Note: the PDK is modified. The flow below ran on IHP SG13G2 with a modified .lib file, in which the cells' delays, pin capacitances and power were randomly rescaled. The results are therefore not those of the original IHP SG13G2. The other PDK files (.lef, .gds, wire RC) are unchanged.

`src/rtl/timer_counter_pkg.sv`:
```
// Shared definitions for the programmable down-counter timer: register offsets,
// CTRL field positions, mode encodings and the FSM state type.
package timer_counter_pkg;

    localparam logic [1:0] TC_CTRL   = 2'd0;
    localparam logic [1:0] TC_PRESET = 2'd1;
    localparam logic [1:0] TC_COUNT  = 2'd2;

    localparam int CTRL_EN      = 0;
    localparam int CTRL_MODE_LO = 1;
    localparam int CTRL_MODE_HI = 2;
    localparam int CTRL_IM      = 3;

    localparam logic [1:0] MODE_ONESHOT = 2'b00;
    localparam logic [1:0] MODE_RELOAD  = 2'b01;

    typedef enum logic [1:0] {
        IDLE = 2'd0,
        LOAD = 2'd1,
        CNT  = 2'd2,
        INT  = 2'd3
    } tc_state_e;

    // Encodings 10 and 11 fall back to one-shot behaviour.
    function automatic logic is_reload(input logic [1:0] mode);
        return (mode == MODE_RELOAD);
    endfunction

endpackage

```
`src/rtl/timer_counter_if.sv`:
```
// Word-register bus between the bridge and a timer instance, plus its irq line.
interface timer_counter_if #(
    parameter int WIDTH = 32
);
    logic [31:0]      addr;
    logic             we;
    logic [WIDTH-1:0] wdata;
    logic [WIDTH-1:0] rdata;
    logic             irq;

    modport master (
        output addr,
        output we,
        output wdata,
        input  rdata,
        input  irq
    );

    modport slave (
        input  addr,
        input  we,
        input  wdata,
        output rdata,
        output irq
    );
endinterface

```
`src/rtl/timer_counter.sv`:
```
// Memory-mapped down-counter timer with one-shot / auto-reload modes and a
// maskable level interrupt; register file, FSM and counter live in this block.
module timer_counter
    import timer_counter_pkg::*;
#(
    parameter int               WIDTH      = 32,
    parameter logic [WIDTH-1:0] RST_PRESET = {WIDTH{1'b0}}
) (
    input  logic               clk,
    input  logic               reset,
    timer_counter_if.slave     bus
);

    localparam logic [WIDTH-1:0] ONE  = {{(WIDTH-1){1'b0}}, 1'b1};
    localparam logic [WIDTH-1:0] ZERO = {WIDTH{1'b0}};

    tc_state_e        state_q, state_d;
    logic [3:0]       ctrl_q, ctrl_d;
    logic [WIDTH-1:0] preset_q, preset_d;
    logic [WIDTH-1:0] count_q, count_d;
    logic             pending_q, pending_d;

    logic [1:0]       sel_s;
    logic             en_s;
    logic [1:0]       mode_s;
    logic             ctrl_wr_s;
    logic             preset_wr_s;
    logic             unused_addr_s;

    assign sel_s         = bus.addr[3:2];
    assign en_s          = ctrl_q[CTRL_EN];
    assign mode_s        = ctrl_q[CTRL_MODE_HI:CTRL_MODE_LO];
    assign ctrl_wr_s     = bus.we && (sel_s == TC_CTRL);
    assign preset_wr_s   = bus.we && (sel_s == TC_PRESET);
    assign unused_addr_s = ^{bus.addr[31:4], bus.addr[1:0]};

    // Next-state logic: FSM/counter first, then bus writes override CTRL and pending.
    always_comb begin
        state_d   = state_q;
        ctrl_d    = ctrl_q;
        preset_d  = preset_q;
        count_d   = count_q;
        pending_d = pending_q;

        case (state_q)
            IDLE: begin
                if (en_s) begin
                    state_d = LOAD;
                end else begin
                    state_d = IDLE;
                end
            end
            LOAD: begin
                if (en_s) begin
                    count_d = preset_q;
                    state_d = CNT;
                end else begin
                    state_d = IDLE;
                end
            end
            CNT: begin
                if (!en_s) begin
                    state_d = IDLE;
                end else if (count_q > ONE) begin
                    count_d = count_q - ONE;
                end else begin
                    count_d   = ZERO;
                    pending_d = 1'b1;
                    state_d   = INT;
                end
            end
            INT: begin
                if (is_reload(mode_s)) begin
                    pending_d = 1'b0;
                    state_d   = LOAD;
                end else begin
                    ctrl_d[CTRL_EN] = 1'b0;
                    state_d         = IDLE;
                end
            end
            default: begin
                state_d = IDLE;
            end
        endcase

        // A CTRL write is also the acknowledge for a pending interrupt.
        if (ctrl_wr_s) begin
            ctrl_d    = bus.wdata[3:0];
            pending_d = 1'b0;
        end else begin
            ctrl_d = ctrl_d;
        end

        if (preset_wr_s) begin
            preset_d = bus.wdata;
        end else begin
            preset_d = preset_q;
        end
    end

    // State registers with synchronous active-high reset.
    always_ff @(posedge clk) begin
        if (reset) begin
            state_q   <= IDLE;
            ctrl_q    <= 4'd0;
            preset_q  <= RST_PRESET;
            count_q   <= ZERO;
            pending_q <= 1'b0;
        end else begin
            state_q   <= state_d;
            ctrl_q    <= ctrl_d;
            preset_q  <= preset_d;
            count_q   <= count_d;
            pending_q <= pending_d;
        end
    end

    // Combinational read mux on the word offset.
    always_comb begin
        case (sel_s)
            TC_CTRL:   bus.rdata = {{(WIDTH-4){1'b0}}, ctrl_q};
            TC_PRESET: bus.rdata = preset_q;
            TC_COUNT:  bus.rdata = count_q;
            default:   bus.rdata = ZERO;
        endcase
    end

    assign bus.irq = pending_q & ctrl_q[CTRL_IM];

endmodule

```
`src/flat_wrapper.sv`:
```
// flat-port wrapper written by rule: the top's interface ports become plain ports
module timer_counter_flat import timer_counter_pkg::*;
#(
    parameter int               WIDTH      = 32,
    parameter logic [WIDTH-1:0] RST_PRESET = {WIDTH{1'b0}}
)
  (clk, reset, bus_addr, bus_we, bus_wdata, bus_rdata, bus_irq);
  timer_counter_if #(.WIDTH(WIDTH)) bus_i ();
  input  logic clk;
  input  logic reset;
  input wire logic [$bits(bus_i.addr)-1:0] bus_addr;
  input wire logic [$bits(bus_i.we)-1:0] bus_we;
  input wire logic [$bits(bus_i.wdata)-1:0] bus_wdata;
  output wire logic [$bits(bus_i.rdata)-1:0] bus_rdata;
  output wire logic [$bits(bus_i.irq)-1:0] bus_irq;
  assign bus_i.addr = bus_addr;
  assign bus_i.we = bus_we;
  assign bus_i.wdata = bus_wdata;
  assign bus_rdata = bus_i.rdata;
  assign bus_irq = bus_i.irq;
  timer_counter #(.WIDTH(WIDTH), .RST_PRESET(RST_PRESET)) u_core (.clk(clk), .reset(reset), .bus(bus_i));
endmodule
```
`config.mk`:
```
export PLATFORM = ihp-sg13g2
export DESIGN_NAME = timer_counter_flat
export DESIGN_NICKNAME = d
export VERILOG_FILES = /design/src/rtl/timer_counter_pkg.sv /design/src/rtl/timer_counter_if.sv /design/src/rtl/timer_counter.sv /design/src/flat_wrapper.sv
export SDC_FILE = /design/constraint.sdc
export NUM_CORES = 1
export LEC_CHECK = 0
export BUFFER_PORTS_ARGS = -buffer_cell sg13g2_buf_1
export CAP_MARGIN = 20
export CORE_ASPECT_RATIO = 1.25
export CORE_MARGIN = 25
export CORE_UTILIZATION = 50
export CTS_CLUSTER_SIZE = 8
export DETAILED_ROUTE_END_ITERATION = 8
export LIB_FILES = /design/modified/sg13g2_stdcell_typ_1p20V_25C.lib
export PLACE_DENSITY = 0.74
export SYNTH_ARGS = -nofsm -noshare
export SYNTH_HDL_FRONTEND = slang
export SYNTH_SLANG_ARGS = --single-unit
export TNS_END_PERCENT = 5
```
`constraint.sdc`:
```
create_clock -name clk -period 7 [get_ports clk]
set_input_delay 0.35 -clock clk [delete_from_list [all_inputs] [get_ports clk]]
set_output_delay 0.35 -clock clk [all_outputs]
set_load 0.01 [all_outputs]
```
`ihp-sg13g2_excerpts/config.mk`:
```
# Excerpt of ihp-sg13g2/config.mk
# The design's config.mk overrides what is set with ?=.
export DONT_USE_CELLS += \
sg13g2_lgcp_1 \
sg13g2_sighold \
sg13g2_slgcp_1 \
sg13g2_dfrbp_2
export IO_PLACER_V ?= Metal2
export IO_PLACER_H ?= Metal3
export MIN_ROUTING_LAYER    ?= Metal2
export MAX_ROUTING_LAYER    ?= Metal5
```
`ihp-sg13g2_excerpts/tech.lef`:
```
# Excerpt of ihp-sg13g2/lef/sg13g2_tech.lef
LAYER Metal1
  TYPE ROUTING ;
  DIRECTION HORIZONTAL ;
  PITCH 0.42 ;
  WIDTH 0.16 ;
END Metal1
LAYER Metal2
  TYPE ROUTING ;
  DIRECTION VERTICAL ;
  PITCH 0.48 ;
  WIDTH 0.20 ;
END Metal2
LAYER Metal3
  TYPE ROUTING ;
  DIRECTION HORIZONTAL ;
  PITCH 0.42 ;
  WIDTH 0.20 ;
END Metal3
LAYER Metal4
  TYPE ROUTING ;
  DIRECTION VERTICAL ;
  PITCH 0.48 ;
  WIDTH 0.20 ;
END Metal4
LAYER Metal5
  TYPE ROUTING ;
  DIRECTION HORIZONTAL ;
  PITCH 0.42 ;
  WIDTH 0.20 ;
END Metal5
# Excerpt of ihp-sg13g2/lef/sg13g2_stdcell.lef
SITE CoreSite
  CLASS CORE ;
  SIZE 0.48 BY 3.78 ;
END CoreSite
```
`ihp-sg13g2_excerpts/setRC.tcl`:
```
# Excerpt of ihp-sg13g2/setRC.tcl
# Resistance in kohm and capacitance in pF, per um of wire. Final timing uses extracted values instead.
set_layer_rc -layer Metal2 -resistance 2.53519E-03 -capacitance 1.69121E-04
set_layer_rc -layer Metal3 -resistance 1.54329E-03 -capacitance 1.82832E-04
set_layer_rc -layer Metal4 -resistance 6.31424E-04 -capacitance 1.66454E-04
set_layer_rc -layer Metal5 -resistance 6.84051E-04 -capacitance 8.57431E-05
set_wire_rc -signal -resistance 2.07259E-03 -capacitance 1.73072E-04
set_wire_rc -clock -resistance 2.48603E-03 -capacitance 1.44812E-04
```
`ihp-sg13g2_excerpts/modified/cells.lib`:
```
/* Modified .lib (not the original IHP SG13G2 values) */
/* Excerpt of the modified library that the flow read. It holds, for a selection of cell families,
   the type with the most instances after synthesis (run 1). It also covers part of the worst setup
   path after synthesis (run 1). Delay tables are given for some arcs of that path, cut to the rows
   and columns near its slews and loads. Where several tables fit an arc's edges, the slowest sets
   its delay; tables that set no delay on this path are left out. Further tables are examples, with
   their first few index points only. Other cells, attributes and tables are omitted. */
/* /design/modified/sg13g2_stdcell_typ_1p20V_25C.lib (modified) */
library (sg13g2_stdcell_typ_1p20V_25C) {
  delay_model : table_lookup;
  capacitive_load_unit (1,pf);
  leakage_power_unit : "1pW";
  time_unit : "1ns";
  voltage_unit : "1V";
  nom_voltage : 1.2;
  power_lut_template (POWER_7x7ds1) {
    variable_1 : input_transition_time;
    variable_2 : total_output_net_capacitance;
  }
  lu_table_template (TIMING_DELAY_7x7ds1) {
    variable_1 : input_net_transition;
    variable_2 : total_output_net_capacitance;
  }
  power_lut_template (passive_POWER_7x1ds1) {
    variable_1 : input_transition_time;
  }
  cell (sg13g2_a21oi_1) {
    area : 9.072;
    cell_leakage_power : 139.662;
    pin (Y) {
      direction : "output";
      function : "!((A1*A2)+B1)";
      timing () {
        related_pin : "A2";
        timing_sense : negative_unate;
        timing_type : combinational;
        cell_fall (TIMING_DELAY_7x7ds1) {
          index_1 ("0.0966, 0.174");
          index_2 ("0.001, 0.0234, 0.039");
          values ( \
            "0.100085, 0.242305, 0.331371", \
            "0.126209, 0.286934, 0.379586" \
          );
        }
      }
      internal_power () {
        related_pin : "B1";
        rise_power (POWER_7x7ds1) {
          index_1 ("0.0186, 0.0966");
          index_2 ("0.001, 0.0234, 0.039");
          values ( \
            "0.00235911, 0.00282981, 0.00278639", \
            "0.00229658, 0.00256801, 0.00261854" \
          );
        }
      }
    }
    pin (A1) {
      direction : "input";
      capacitance : 0.0030742;
    }
    pin (A2) {
      direction : "input";
      capacitance : 0.00311048;
    }
    pin (B1) {
      direction : "input";
      capacitance : 0.00293586;
    }
  }
  cell (sg13g2_a221oi_1) {
    area : 14.5152;
    pin (Y) {
      direction : "output";
      function : "!((A1*A2)+(B1*B2)+C1)";
      timing () {
        related_pin : "B2";
        timing_sense : negative_unate;
        timing_type : combinational;
        when : "(A1 * !A2 * B1 * !C1)";
        cell_rise (TIMING_DELAY_7x7ds1) {
          index_1 ("0.0186, 0.0966, 0.174");
          index_2 ("0.001, 0.0234");
          values ( \
            "0.148124, 0.423522", \
            "0.188048, 0.465874", \
            "0.217335, 0.502791" \
          );
        }
      }
    }
    pin (A1) {
      direction : "input";
      capacitance : 0.00302588;
    }
    pin (A2) {
      direction : "input";
      capacitance : 0.00306252;
    }
    pin (B1) {
      direction : "input";
      capacitance : 0.00298302;
    }
    pin (B2) {
      direction : "input";
      capacitance : 0.003081;
    }
    pin (C1) {
      direction : "input";
      capacitance : 0.00291302;
    }
  }
  cell (sg13g2_and2_1) {
    area : 9.072;
    cell_leakage_power : 144.491;
    pin (X) {
      direction : "output";
      function : "(A*B)";
    }
    pin (A) {
      direction : "input";
      capacitance : 0.00305107;
    }
    pin (B) {
      direction : "input";
      capacitance : 0.00304334;
    }
  }
  cell (sg13g2_and4_1) {
    area : 14.5152;
    pin (X) {
      direction : "output";
      function : "(A*B*C*D)";
      timing () {
        related_pin : "A";
        timing_sense : positive_unate;
        timing_type : combinational;
        cell_rise (TIMING_DELAY_7x7ds1) {
          index_1 ("0.174, 0.3294, 0.6408");
          index_2 ("0.001, 0.0234");
          values ( \
            "0.293059, 0.440037", \
            "0.357591, 0.508073", \
            "0.449921, 0.611483" \
          );
        }
      }
    }
    pin (A) {
      direction : "input";
      capacitance : 0.00284372;
    }
    pin (B) {
      direction : "input";
      capacitance : 0.00299495;
    }
    pin (C) {
      direction : "input";
      capacitance : 0.00298943;
    }
    pin (D) {
      direction : "input";
      capacitance : 0.00299898;
    }
  }
  cell (sg13g2_buf_1) {
    area : 7.2576;
    cell_leakage_power : 220.634;
    pin (X) {
      direction : "output";
      function : "A";
      timing () {
        related_pin : "A";
        timing_sense : positive_unate;
        timing_type : combinational;
        cell_rise (TIMING_DELAY_7x7ds1) {
          index_1 ("0.0186, 0.0966, 0.174");
          index_2 ("0.001, 0.0234");
          values ( \
            "0.0834975, 0.193729", \
            "0.139397, 0.250703", \
            "0.174364, 0.286909" \
          );
        }
      }
    }
    pin (A) {
      direction : "input";
      capacitance : 0.00228602;
    }
  }
  cell (sg13g2_buf_16) {
    area : 45.36;
    pin (X) {
      direction : "output";
      function : "A";
      timing () {
        related_pin : "A";
        timing_sense : positive_unate;
        timing_type : combinational;
        cell_fall (TIMING_DELAY_7x7ds1) {
          index_1 ("0.0186, 0.0966");
          index_2 ("0.001, 0.3744");
          values ( \
            "0.106046, 0.217661", \
            "0.168264, 0.282052" \
          );
        }
      }
    }
    pin (A) {
      direction : "input";
      capacitance : 0.0172204;
    }
  }
  cell (sg13g2_dfrbpq_1) {
    area : 48.9888;
    cell_leakage_power : 837.246;
    pin (Q) {
      direction : "output";
      function : "IQ";
      timing () {
        related_pin : "CLK";
        timing_sense : non_unate;
        timing_type : rising_edge;
        cell_fall (TIMING_DELAY_7x7ds1) {
          index_1 ("0.0186, 0.0966");
          index_2 ("0.001, 0.0234");
          values ( \
            "0.220628, 0.299039", \
            "0.274408, 0.353" \
          );
        }
      }
    }
    pin (CLK) {
      direction : "input";
      capacitance : 0.00307434;
      internal_power () {
        rise_power (passive_POWER_7x1ds1) {
          index_1 ("0.0186, 0.0966");
          values ( \
            "0.0171225, 0.0165238" \
          );
        }
      }
    }
    pin (D) {
      direction : "input";
      capacitance : 0.00157578;
    }
    pin (RESET_B) {
      direction : "input";
      capacitance : 0.00564619;
    }
    ff (IQ,IQN) {
      clear : "RESET_B'";
      clocked_on : "CLK";
      next_state : "D";
    }
  }
  cell (sg13g2_inv_1) {
    area : 5.4432;
    cell_leakage_power : 69.3035;
    pin (Y) {
      direction : "output";
      function : "!(A)";
      timing () {
        related_pin : "A";
        timing_sense : negative_unate;
        timing_type : combinational;
        cell_rise (TIMING_DELAY_7x7ds1) {
          index_1 ("0.0186, 0.0966, 0.174");
          index_2 ("0.001, 0.0234, 0.039");
          values ( \
            "0.037839, 0.15621, 0.235772", \
            "0.0732935, 0.234377, 0.317109", \
            "0.0910051, 0.296295, 0.388676" \
          );
        }
      }
    }
    pin (A) {
      direction : "input";
      capacitance : 0.00349829;
    }
  }
  cell (sg13g2_mux2_1) {
    area : 18.144;
    cell_leakage_power : 273.436;
    pin (X) {
      direction : "output";
      function : "(!S*A0)+(S*A1)";
      timing () {
        related_pin : "A0";
        timing_sense : positive_unate;
        timing_type : combinational;
        cell_rise (TIMING_DELAY_7x7ds1) {
          index_1 ("0.0186, 0.0966, 0.174");
          index_2 ("0.001, 0.0234");
          values ( \
            "0.157858, 0.298964", \
            "0.228818, 0.370589", \
            "0.277105, 0.420661" \
          );
        }
      }
    }
    pin (A0) {
      direction : "input";
      capacitance : 0.00336447;
    }
    pin (A1) {
      direction : "input";
      capacitance : 0.00349038;
    }
    pin (S) {
      direction : "input";
      capacitance : 0.00611088;
    }
  }
  cell (sg13g2_nand2_1) {
    area : 7.2576;
    cell_leakage_power : 108.869;
    pin (Y) {
      direction : "output";
      function : "!(A*B)";
      timing () {
        related_pin : "A";
        timing_sense : negative_unate;
        timing_type : combinational;
        cell_rise (TIMING_DELAY_7x7ds1) {
          index_1 ("0.0186, 0.0966, 0.174");
          index_2 ("0.001, 0.0234, 0.039");
          values ( \
            "0.0424827, 0.162429, 0.24328", \
            "0.0817295, 0.242189, 0.325924", \
            "0.101315, 0.305386, 0.399122" \
          );
        }
      }
      internal_power () {
        related_pin : "B";
        rise_power (POWER_7x7ds1) {
          index_1 ("0.0186, 0.0966, 0.174");
          index_2 ("0.001, 0.0234");
          values ( \
            "0.00216751, 0.00233145", \
            "0.001998, 0.00218019", \
            "0.00212727, 0.00211166" \
          );
        }
      }
    }
    pin (A) {
      direction : "input";
      capacitance : 0.00265506;
    }
    pin (B) {
      direction : "input";
      capacitance : 0.00273987;
    }
  }
  cell (sg13g2_nor2_1) {
    area : 7.2576;
    cell_leakage_power : 116.093;
    pin (Y) {
      direction : "output";
      function : "!(A+B)";
    }
    pin (A) {
      direction : "input";
      capacitance : 0.00328393;
    }
    pin (B) {
      direction : "input";
      capacitance : 0.00315258;
    }
  }
  cell (sg13g2_nor4_2) {
    area : 21.7728;
    pin (Y) {
      direction : "output";
      function : "!(A+B+C+D)";
      timing () {
        related_pin : "A";
        timing_sense : negative_unate;
        timing_type : combinational;
        cell_rise (TIMING_DELAY_7x7ds1) {
          index_1 ("0.0186, 0.0966");
          index_2 ("0.001, 0.0468");
          values ( \
            "0.136781, 0.47492", \
            "0.168092, 0.506908" \
          );
        }
      }
    }
    pin (A) {
      direction : "input";
      capacitance : 0.00621959;
    }
    pin (B) {
      direction : "input";
      capacitance : 0.00617453;
    }
    pin (C) {
      direction : "input";
      capacitance : 0.00612582;
    }
    pin (D) {
      direction : "input";
      capacitance : 0.00597669;
    }
  }
  cell (sg13g2_o21ai_1) {
    area : 9.072;
    cell_leakage_power : 141.837;
    pin (Y) {
      direction : "output";
      function : "!((A1+A2)*B1)";
      timing () {
        related_pin : "A1";
        timing_sense : negative_unate;
        timing_type : combinational;
        cell_rise (TIMING_DELAY_7x7ds1) {
          index_1 ("0.0186, 0.0966");
          index_2 ("0.001, 0.0234");
          values ( \
            "0.126999, 0.424891", \
            "0.181162, 0.486461" \
          );
        }
      }
    }
    pin (A1) {
      direction : "input";
      capacitance : 0.00354013;
    }
    pin (A2) {
      direction : "input";
      capacitance : 0.00350763;
    }
    pin (B1) {
      direction : "input";
      capacitance : 0.00337011;
    }
  }
  cell (sg13g2_or4_1) {
    area : 14.5152;
    cell_leakage_power : 162.583;
    pin (X) {
      direction : "output";
      function : "(A+B+C+D)";
      timing () {
        related_pin : "A";
        timing_sense : positive_unate;
        timing_type : combinational;
        cell_rise (TIMING_DELAY_7x7ds1) {
          index_1 ("0.0186, 0.0966");
          index_2 ("0.001, 0.0234");
          values ( \
            "0.10808, 0.219506", \
            "0.177008, 0.288189" \
          );
        }
      }
    }
    pin (A) {
      direction : "input";
      capacitance : 0.00219967;
    }
    pin (B) {
      direction : "input";
      capacitance : 0.00212258;
    }
    pin (C) {
      direction : "input";
      capacitance : 0.00209473;
    }
    pin (D) {
      direction : "input";
      capacitance : 0.00202495;
    }
  }
  cell (sg13g2_tiehi) {
    area : 7.2576;
    cell_leakage_power : 69.0987;
    pin (L_HI) {
      direction : "output";
      function : "1";
    }
  }
  cell (sg13g2_xor2_1) {
    area : 14.5152;
    cell_leakage_power : 238.414;
    pin (X) {
      direction : "output";
      function : "(A^B)";
      timing () {
        related_pin : "A";
        timing_sense : non_unate;
        timing_type : combinational;
        cell_rise (TIMING_DELAY_7x7ds1) {
          index_1 ("0.0186, 0.0966, 0.174");
          index_2 ("0.001, 0.0234, 0.039");
          values ( \
            "0.110993, 0.360361, 0.531152", \
            "0.165072, 0.42292, 0.594267", \
            "0.198166, 0.475581, 0.648363" \
          );
        }
      }
    }
    pin (A) {
      direction : "input";
      capacitance : 0.00505584;
    }
    pin (B) {
      direction : "input";
      capacitance : 0.00451934;
    }
  }
}
```
The following results are with the modified .lib, not the original.
# Word level (Yosys, flattened, before mapping)
# Cells that the tools add are included.
[word_totals] register_bits=71 latchBits=0 mem_bits_rw=0 romBits=0 inputBits=67 word_cells=50 n_memories=0
[op_classes] add_sub_neg=1 multipliers=0 n_div=0 order_cmp=1 n_eq_ne=12 n_shift=0 mux=18 bitwise=1 n_reduce_logical=11
[op_table] op="$mux 32" n=3
[op_table] op="$pmux 32 s3" n=1
[op_table] op="$pmux 32 s2" n=1
[op_table] op="$gt 32x1->1 const B" n=1
[op_table] op="$sub 32x1->32 const B" n=1
[op_table] op="$mux 1" n=8
[op_table] op="$ne 2x1->1 const B" n=4
[op_table] op="$pmux 2 s4" n=1
[op_table] op="$eq 2x1->1 const B" n=3
[op_table] op="$eq 2x2->1 const B" n=3
[op_table] op="$mux 2" n=3
[op_table] op="$reduce_bool 2->1" n=3
[op_table] op="$logic_not 2->1" n=2
[op_table] op="$reduce_and 4->1" n=1
[op_table] op="$ne 3x3->1 const B" n=1
[op_table] op="$reduce_and 3->1" n=1
[op_table] op="$logic_and 1x1->1" n=2
[op_table] op="$ne 2x2->1 const B" n=1
[op_table] op="$pmux 1 s2" n=1
[op_table] op="$reduce_and 2->1" n=1
[op_table] op="$reduce_or 2->1" n=1
[op_table] op="$and 1x1->1" n=1

# Longest topological paths before layout
# Gate-level depths: netlist (run 1).
[depth] word_depth=4 depth_mapped=8 depth_no_buf=5

# Worst setup path after synthesis (run 1)
# Ideal clock, no wire load.
[synth_timing] kind="reg2reg" start="register u_core.count_q[4]" end="register u_core.count_q[1]" setup_ns=0.191 arrival_time_ns=2.102 slack_ns=4.706 stages_incl_launch_ff=9 synth_period_minus_slack_ns=2.294 cell_sequence="dfrbpq_1 buf_16 nor4_2 and4_1 buf_1 a21oi_1 buf_1 a221oi_1 nor2_1"
[synth_between] elab_chain_cells=4
[synth_lines] element="start: declaration" line_no="timer_counter.sv:20" text="logic [WIDTH-1:0] count_q, count_d;"
[synth_lines] element="start signal: assignment" line_no="timer_counter.sv:113" text="count_q <= count_d;"
[synth_lines] element="$gt 32x1->1" line_no="timer_counter.sv:64" text="end else if (count_q > ONE) begin"
[synth_lines] element="$mux 32" line_no="timer_counter.sv:64"
[synth_lines] element="$mux 32" line_no="timer_counter.sv:62" text="if (!en_s) begin"
[synth_lines] element="$pmux 32 s2" line_no="timer_counter.sv:45" text="case (state_q)"
# Every way passes these cells. The select of a mux whose other input is x is not followed.
# A chain may end at the register's enable or synchronous reset.

# Worst setup path in the final report (run 1)
[layout_timing] start="register u_core.count_q[17]" end="register u_core.count_q[11]"
# The elaborated chain is that of the path after synthesis.

# The excerpt's cells in the synthesized netlist (run 1)
[synth_cell_usage] cell_type="nand2_1" n=90 area_um2=653.2
[synth_cell_usage] cell_type="a21oi_1" n=76 area_um2=689.5
[synth_cell_usage] cell_type="dfrbpq_1" n=71 area_um2=3478.2
[synth_cell_usage] cell_type="buf_1" n=51 area_um2=370.1
[synth_cell_usage] cell_type="inv_1" n=47 area_um2=255.8
[synth_cell_usage] cell_type="nor2_1" n=32 area_um2=232.2
[synth_cell_usage] cell_type="o21ai_1" n=30 area_um2=272.2
[synth_cell_usage] cell_type="a221oi_1" n=16 area_um2=232.2
[synth_cell_usage] cell_type="and2_1" n=12 area_um2=108.9
[synth_cell_usage] cell_type="or4_1" n=10 area_um2=145.2
[synth_cell_usage] cell_type="nor4_2" n=4 area_um2=87.1
[synth_cell_usage] cell_type="and4_1" n=4 area_um2=58.1
[synth_cell_usage] cell_type="mux2_1" n=2 area_um2=36.3
[synth_cell_usage] cell_type="xor2_1" n=2 area_um2=29.0
[synth_cell_usage] cell_type="buf_16" n=1 area_um2=45.4
[synth_cell_usage] cell_type="tiehi" n=1 area_um2=7.3
[synth_cell_usage] cell_type="types not in the excerpt (16)" n=160 area_um2=1716.6
[synth_cell_usage] cell_type="all cells" n=609 area_um2=8417.2

# Cell delays on the worst setup path before layout (run 1)
# Ideal clock, no wire load.
[synth_path_start] kind="reg2reg" launch_clock_arrival_ns=0.0000
[synth_arcs] cell_type="dfrbpq_1" pins="CLK to Q" edges="rise to fall" input_slew_ns=0.0000 fanout=1 load_cap_pF=0.0169 arc_delay_ns=0.2635 out_arrival_ns=0.2635
[synth_arcs] cell_type="buf_16" pins="A to X" edges="fall to fall" input_slew_ns=0.0860 fanout=10 load_cap_pF=0.0331 arc_delay_ns=0.1696 out_arrival_ns=0.4331
[synth_arcs] cell_type="nor4_2" pins="A to Y" edges="fall to rise" input_slew_ns=0.0410 fanout=6 load_cap_pF=0.0170 arc_delay_ns=0.2638 out_arrival_ns=0.6969
[synth_arcs] cell_type="and4_1" pins="A to X" edges="rise to rise" input_slew_ns=0.2533 fanout=1 load_cap_pF=0.0023 arc_delay_ns=0.3347 out_arrival_ns=1.0316
[synth_arcs] cell_type="buf_1" pins="A to X" edges="rise to rise" input_slew_ns=0.0732 fanout=6 load_cap_pF=0.0186 arc_delay_ns=0.2098 out_arrival_ns=1.2414
[synth_arcs] cell_type="a21oi_1" pins="A2 to Y" edges="rise to fall" input_slew_ns=0.1433 fanout=7 load_cap_pF=0.0192 arc_delay_ns=0.2406 out_arrival_ns=1.4821
[synth_arcs] cell_type="buf_1" pins="A to X" edges="fall to fall" input_slew_ns=0.1897 fanout=10 load_cap_pF=0.0302 arc_delay_ns=0.3054 out_arrival_ns=1.7875
[synth_arcs] cell_type="a221oi_1" pins="B2 to Y" edges="fall to rise" input_slew_ns=0.1709 fanout=1 load_cap_pF=0.0032 arc_delay_ns=0.2446 out_arrival_ns=2.0321
[synth_arcs] cell_type="nor2_1" pins="B to Y" edges="rise to fall" input_slew_ns=0.1742 fanout=1 load_cap_pF=0.0016 arc_delay_ns=0.0703 out_arrival_ns=2.1024
[synth_capture] arrival_time_ns=2.1024 required_ns=6.8089 slack_ns=4.7065

The following results are with the modified .lib, not the original.
==> results.md, run 1 <==
- Hold-fix buffers, CTS: 0
- Worst slew pin tran: 0.862 ns
- GPL Wtd Cong: 0.529
- Worst skew pair latency: 0.55 ns
- Fmax: 0.305 GHz
- Worst hold start: bus_wdata[30]
- Combinational Power Share: 7.2%
- DIE HEIGHT: 195 um
- Initial antenna violation count: 0
- Reg2Reg Launch Point: u_core.count_q[17]
- Row count: 37
- Total Routing Usage GR: 8.45%
- WP data required: 7.34 ns
- DR vias: 4852
- Critical Path End: u_core.count_q[11]
- Reg power frac: 56.7%
- Worst Hold Class: in -> reg
- Maximum clock path buffer count: 2
- H-tree depth: 4
- Chip width: 166 um
- FF/Latch Area: 3480 um^2
- Synth unique cells: 32
- Share of cells above drive strength 1: 2.88%
- Setup_tns: 0 ns
- Worst Hold Slack: 0.0968 ns
- Clock transition at path regs: 0.06 ns
- Min Tclk post-route: 3.28 ns
- Static Leak: 549 nW
- Most common cell after layout, fill and taps aside: buf_1
- Clk_skew: 0.0132 ns
- Kind of critical path: reg -> reg
- Status: finished with violations
- Cts bufs inserted: 17
- Failing checks: max-fanout violations
- Vias in the first global route: 4800
- Antenna diodes: 0
- Max-fanout violation count: 1
- Peak supply drop: 0.00224 V
- Final HPWL DP: 15700 um
- Reg2Reg Depth: 5
- PostCTS Resize Cnt: 0
- RSZ-0062 raised after global routing: false
- Die area: 32400 um^2
- Tap Cells: 0
- Ports: 100
- #FFs+latches synth: 71
- Flop2flop setup slack: 3.72 ns
- Post-Syn Instances: 609
- Synth-to-layout area growth: 19.4%
- Routed Antenna Nets: 0
- Hold Vio Cnt, Final: 0
- Clk pwr share: 36.1%
- Mapped Area: 8420 um^2
- R2r endpoint: u_core.count_q[11]
- Multi-input logic area: 4120 um^2
- Starting DRT DRC Count: 374
- Tot Pwr: 1.53 mW
- Final core utilization: 62.4%
- Largest net degree at the start of global routing: 17
- Switch share: 14.6%
- Nets: 825
- Pwr/cell area: 153 nW/um^2
- CTS tree: done
- Slew Limit Fails: 0
- Fillers: 882
- Crit path max fanout: 7
- # DRC: 0
- PortBufs: 69
- Post-Syn Area per Cell: 13.8 um^2
- P_int: 1.31 mW
- Period utilization: 46.8%
- Sw Pwr: 0.224 mW
- Remaining Overflow, GRT: 0
- Setup crit start: u_core.count_q[17]
- Crit path capture type: register
- CP Data Arrival Time: 3.62 ns
- Starting Density: 52.3%
- Most frequent cells in the layout: 122 x buf_1, 90 x nand2_1, 76 x a21oi_1, 71 x dfrbpq_1, 71 x tiehi
- MaxCap Viol Count: 0
- Seq/Total Area, Yosys: 41.3%
- Detail-routed via count per cell: 6.34
- Setup violators final: 0
- Setup repair bufs after CTS: 0
- Clock sink total: 71
- Warnings from Yosys: 1
- Routed WL: 20000 um
- First-pass GRT wire length: 32000 um
- Wire length per cell: 26.1 um
- Pre-Repair DR Iteration Count: 5
- Worst setup SP type: register
- Rel. slew slack: 65.6%
- Core region area: 16100 um^2
- CTS root buf: buf_8
==> flip-flops by register name (all words and copies together) (netlist names) <==
name,cells
u_core.count_q,32
u_core.ctrl_q,4
u_core.pending_q,1
u_core.preset_q,32
u_core.state_q,2
==> worst max-delay path, stage by stage (launching register included) <==
cell and delay [ns]:
dfrbpq_1 0.35, nor4_1 0.48, nand4_1 0.65, o21ai_1 1.00, or4_1 0.41, nand3b_1 0.19
==> cells by family (layout without fill, tap and decap cells) <==
family / after synthesis / count (layout) / synth area share (%)
simple gates: 256 / 256 / 27.9
compound gates: 168 / 168 / 20.2
buf+inv: 109 / 195 / 9.70
flops: 71 / 71 / 41.3
xor+xnor: 2 / 2 / 0.345
mux: 2 / 2 / 0.431
other cells: 1 / 71 / 0.0862
==> cell usage after synthesis <==
cell / instances / area [um^2]
a21o_1: 3 / 38.1
a21oi_1: 76 / 689
a221oi_1: 16 / 232
a22oi_1: 43 / 466
and2_1: 12 / 109
and3_1: 11 / 140
and4_1: 4 / 58.1
buf_1: 51 / 370
buf_16: 1 / 45.4
buf_2: 5 / 45.4
buf_4: 2 / 29.0
buf_8: 3 / 70.8
dfrbpq_1: 71 / 3480
inv_1: 47 / 256
mux2_1: 2 / 36.3
nand2_1: 90 / 653
nand2b_1: 8 / 72.6
nand3_1: 20 / 181
nand3b_1: 3 / 38.1
nand4_1: 10 / 109
nor2_1: 32 / 232
nor2b_1: 11 / 99.8
nor3_1: 15 / 136
nor4_1: 15 / 163
nor4_2: 4 / 87.1
o21ai_1: 30 / 272
or2_1: 4 / 36.3
or3_1: 6 / 76.2
or3_2: 1 / 14.5
or4_1: 10 / 145
tiehi: 1 / 7.26
xor2_1: 2 / 29.0
==> layer usage <==
layer,global-route usage [%],part of all wire (%),wire length (um)
Metal2,21.2,49,9740
Metal4,0.516,7.3,1450
Metal3,13.1,44,8750
Metal5,0,0.090,18
==> layout make-up <==
class                           instances  share of cell area (%)
Tie cell                               71                    5.13
Multi-Input combinational cell        428                    41.0
Sequential cell                        71                    34.6
Timing Repair Buffer                  122                    8.81
Clock inverter                          9                   0.487
Inverter                               47                    2.55
Clock buffer                           17                    7.46
==> per-stage QoR <==
stage / std cells / instance area [um^2] / setup slack [ns]
final: 765 / 10100 / 3.72
after global routing: 765 / 10100 / 3.48
after CTS: 765 / 10100 / 3.84
after detailed placement: 739 / 9250 / 3.89
after global placement: 739 / 9250 / 3.88
after floorplan: 679 / 8930 / 4.71
==> power groups by stage <==
| stage | combinational, mW | clock (mW) | sequential [mW] |
|---|---|---|---|
| CTS | 0.108 | 0.562 | 0.869 |
| global route | 0.123 | 0.579 | 0.869 |
| detailed placement | 0.108 | 0 | 0.885 |
| finish | 0.111 | 0.554 | 0.870 |
| floorplan | 0.0865 | 0 | 0.881 |
| global placement | 0.105 | 0 | 0.884 |
==> worst min-delay path by stage <==
stage | to | slack [ns] | cells after the start
after floorplan | u_core.pending_q | 0.42 | 2
after global placement | u_core.pending_q | 0.44 | 2
after detailed placement | u_core.pending_q | 0.45 | 2
after CTS | u_core.preset_q[30] | 0.08 | 3
after global routing | u_core.preset_q[24] | 0.06 | 3
final | u_core.preset_q[30] | 0.1 | 3
Note: power is estimated with default switching activity, not from simulation.
==> run 2: changes to the inputs <==
--- a/config.mk
+++ b/config.mk
@@ -5,6 +5,7 @@
 export SDC_FILE = /design/constraint.sdc
 export NUM_CORES = 1
 export LEC_CHECK = 0
+export ABC_AREA = 1
 export BUFFER_PORTS_ARGS = -buffer_cell sg13g2_buf_1
 export CAP_MARGIN = 20
 export CORE_ASPECT_RATIO = 1.25
@@ -13,7 +14,7 @@
 export CTS_CLUSTER_SIZE = 8
 export DETAILED_ROUTE_END_ITERATION = 8
 export LIB_FILES = /design/modified/sg13g2_stdcell_typ_1p20V_25C.lib
-export PLACE_DENSITY = 0.74
+export PLACE_DENSITY = 0.78
 export SYNTH_ARGS = -nofsm -noshare
 export SYNTH_HDL_FRONTEND = slang
 export SYNTH_SLANG_ARGS = --single-unit
==> constraint.sdc (replaced) <==
create_clock -name clk -period 3 [get_ports clk]
set_input_delay 0.15 -clock clk [delete_from_list [all_inputs] [get_ports clk]]
set_output_delay 0.15 -clock clk [all_outputs]
set_load 0.01 [all_outputs]
The following results are with the modified .lib, not the original.
==> run 2 against run 1 <==
  * The flow still finishes with violations (max-fanout violations)
  * Area after synthesis is 7.3% lower
  * Sequential cell count stayed put
  * Register-to-register slack worse by 3.5 ns
  * Global-route usage is 0.63 points lower
  * Clock-buffer cell count stayed put
  * Non-clock buffer count is 21 higher
  * Hold slack worse by 0.048 ns
  * Utilization is 2.8 points higher
  * Critical path depth is 6 higher
  * Clock power is 39% higher
  * Critical path type unchanged
  * Critical endpoint is now u_core.count_q[24]
  * Largest power group unchanged
  * Highest routed layer is now Metal4
==> results.md, run 2 <==
- Seq/Total Area, Yosys: 44.6% (+3.2 points)
- Crit path max fanout: 8 (+1)
- Worst slew pin tran: 0.495 ns (-0.368 ns)
- Final HPWL DP: 13100 um (-16%)
- Maximum clock path buffer count: 2 (unchanged)
- Area contributors post-synth: dfrbpq_1 45%, nor2_1 14%, a21oi_1 9.4%
- DR WL Metal4: 598 um (-59%)
- Ports: 100 (unchanged)
- Share of cells above drive strength 1: 4.46% (+1.6 points)
- Tap Cells: 0 (unchanged)
- Most common cell after layout, fill and taps aside: nor2_1
- Period utilization: 91.1% (+44 points)
- RSZ-0062 raised after global routing: false
- Status: finished with violations
- Pre-Repair DR Iteration Count: 4 (-1)
- Die area: 30700 um^2 (-5.3%)
- Failing checks: max-fanout violations
- Most frequent cell after synthesis: nor2_1
- CP Data Arrival Time: 3.17 ns (-0.45 ns)
- Post-route Metal2 wirelength: 8930 um (-8.3%)
- Setup repair bufs after CTS: 0 (unchanged)
- Synth unique cells: 25 (-22%)
- WHS Path Cells: 5 (+2)
- First-pass GRT wire length: 27600 um (-14%)
- Metal2 capacity usage during global routing: 19.9% (-1.3 points)
- Worst setup SP type: register
- Wire length per cell: 21.0 um (-20%)
- Clk_skew: 0.00578 ns (-0.00738 ns)
- WP data required: 3.44 ns (-3.90 ns)
- CTS tree: done
- Gr busiest metal: Metal2
- Fmax: 0.366 GHz (+20%)
- CTS root buf: buf_4
- Warnings from Yosys: 1 (unchanged)
- Cts bufs inserted: 17 (unchanged)
- Setup_tns: 0 ns (unchanged)
- Placed Area: 8870 um^2 (-4.2%)
- Top_reg_cell synth: dfrbpq_1
- R2r endpoint: u_core.count_q[24]
- Starting DRT DRC Count: 293 (-22%)
- Slew Limit Fails: 0 (unchanged)
- Clock transition at path regs: 0.07 ns (about the same)
- Total Routing Usage GR: 7.82% (-0.63 points)
- Vias in the first global route: 4517 (-5.9%)
- Static Leak: 489 nW (-11%)
- Pwr/cell area: 304 nW/um^2 (+99%)
- Post-synth top area share: 44.6% (+3.2 points)
- Peak supply drop: 0.00421 V (+88%)
- Initial antenna violation count: 0 (unchanged)
- Row count: 36 (-2.7%)
- Remaining Overflow, GRT: 0 (unchanged)
- Nets: 868 (+5.2%)
- Crit path capture type: register
- #FFs+latches synth: 71 (unchanged)
- Setup violators final: 0 (unchanged)
- Most frequent cells in the layout: 149 x nor2_1, 110 x buf_1, 102 x inv_1, 81 x a21oi_1
- DR vias: 4407 (-9.2%)
- Mapped Area: 7810 um^2 (-7.3%)
- Synth-to-layout area growth: 26.0%
- Routed Antenna Nets: 0 (unchanged)
- Metal3 wire length: 7420 um (-15%)
- Reg2Reg Launch Point: u_core.count_q[25]
- Detail-routed via count per cell: 5.45 (-14%)
- Flop2flop setup slack: 0.27 ns (-3.45 ns)
- Rel. slew slack: 80.3% (+15 points)
- Post-Syn Area per Cell: 13.0 um^2 (-5.9%)
- Metal4 Usage GRT: 0.132% (-0.38 points)
- Worst hold start: bus_we
- Min Tclk post-route: 2.73 ns (-0.547 ns)
- Routed WL: 17000 um (-15%)
- Antenna diodes: 0 (unchanged)
- Chip width: 162 um (-2.6%)
- # DRC: 0 (unchanged)
- Final core utilization: 65.2% (+2.8 points)
- Post-Syn Instances: 600 (-1.5%)
- PortBufs: 69 (unchanged)
- Max-fanout violation count: 1 (unchanged)
- Clock sink total: 71 (unchanged)
- Design area: 9830 um^2 (-2.2%)
- Largest net degree at the start of global routing: 17 (unchanged)
- H-tree depth: 4 (unchanged)
- Worst Hold Path EP: u_core.ctrl_q[0]
- Kind of critical path: reg -> reg
- Reg2Reg Depth: 11 (+6)
- Fillers: 828 (-6.1%)
- Worst Hold Class: in -> reg
- DIE HEIGHT: 190 um (-2.8%)
- Core region area: 15100 um^2 (-6.4%)
- Starting Density: 51.7% (-0.52 points)
- GPL Wtd Cong: 0.515 (-2.6%)
- Regs by FF count: u_core.count_q (32), u_core.preset_q (32), u_core.ctrl_q (4)
- Hold Vio Cnt, Final: 0 (unchanged)
- Synth top cells by count: 150 x nor2_1, 93 x inv_1, 81 x a21oi_1
- Metal3 Use GR: 12.1% (-0.95 points)
- Cell taking the most area after synthesis: dfrbpq_1
- MaxCap Viol Count: 0 (unchanged)
- Worst skew pair latency: 0.62 ns (+0.07 ns)
## run 2: cell count changes after synthesis, moves of 17 or more
cell     previous run  this run
nor2_1             32       150
nand2_1            90        13
inv_1              47        93
nor3_1             15        51
buf_1              51        28
nand3_1            20         3
nor2b_1            11        28
## run 2: power by group
part	total, mW	switching [mW]	internal (mW)
logic	0.189	0.0978	0.0905
registers	2.03	0.0155	2.01
clock network	0.769	0.284	0.484
total	2.99	0.397	2.59
## run 2: how the worst max path moves through the flow
stage	to	slack (ns)	start	depth (start not counted)
finish	u_core.count_q[24]	0.27	u_core.count_q[25]	11
global route	u_core.count_q[24]	0.009	u_core.count_q[25]	11
global placement	u_core.count_q[24]	0.36	u_core.count_q[25]	11
floorplan	u_core.count_q[20]	1.03	u_core.count_q[25]	12
detailed placement	u_core.count_q[24]	0.30	u_core.count_q[25]	11
CTS	u_core.count_q[24]	0.29	u_core.count_q[25]	11
## run 2: metal layers
layer   share of wire, %  vias up
Metal1                 -     2342
Metal2                53     1956
Metal3                44      109
Metal4               3.5        0
Metal5                 0        -
## run 2: cells by family (layout without fill, tap and decap cells)
kind of cell           count (synthesis)  count (layout)  share of synthesized area, %
AND/OR/NAND/NOR                      266             266                          28.5
AO/OA/AOI/OAI                        135             135                          16.5
buffers and inverters                125             263                          10.0
flip-flops                            71              71                          44.6
XOR/XNOR                               2               2                         0.372
other                                  1              71                        0.0930
## run 2: stage by stage
step / cells / hold WS (ns) / total power, mW / setup WS [ns]
2_1_floorplan: 670 / 0.312 / 2.18 / 1.03
3_3_place_gp: 750 / 0.420 / 2.22 / 0.364
3_5_place_dp: 750 / 0.421 / 2.23 / 0.302
4_1_cts: 808 / 0.0117 / 3.00 / 0.294
5_1_grt: 808 / 0.0537 / 3.06 / 0.00949
6_report: 808 / 0.0488 / 2.99 / 0.267
## run 2: what timing repair did
action                                  CTS  global route
hold buffers                             32             0
endpoints found under the setup margin    0             6
hold endpoints to repair                 36             0
resized for setup                         0             1
## run 2: cell type report
cell class	instances	area (um^2)	share of cell area [%]
Sequential cell	71	3480	35.4
Clock buffer	17	392	3.99
Multi-Input combinational cell	403	3540	36.0
Tie cell	71	515	5.24
Inverter	94	524	5.33
Timing Repair Buffer	143	1330	13.5
Clock inverter	9	49.0	0.498
## run 2: worst max-delay path, cell delays in order (launching register included)
cell	delay, ns
dfrbpq_1	0.34
nor2_1	0.12
inv_1	0.15
nor3_1	0.26
nand3_1	0.25
nor3_1	0.33
nor2_2	0.30
inv_8	0.12
buf_1	0.38
nor2_1	0.13
nor2b_1	0.10
nor3_1	0.06
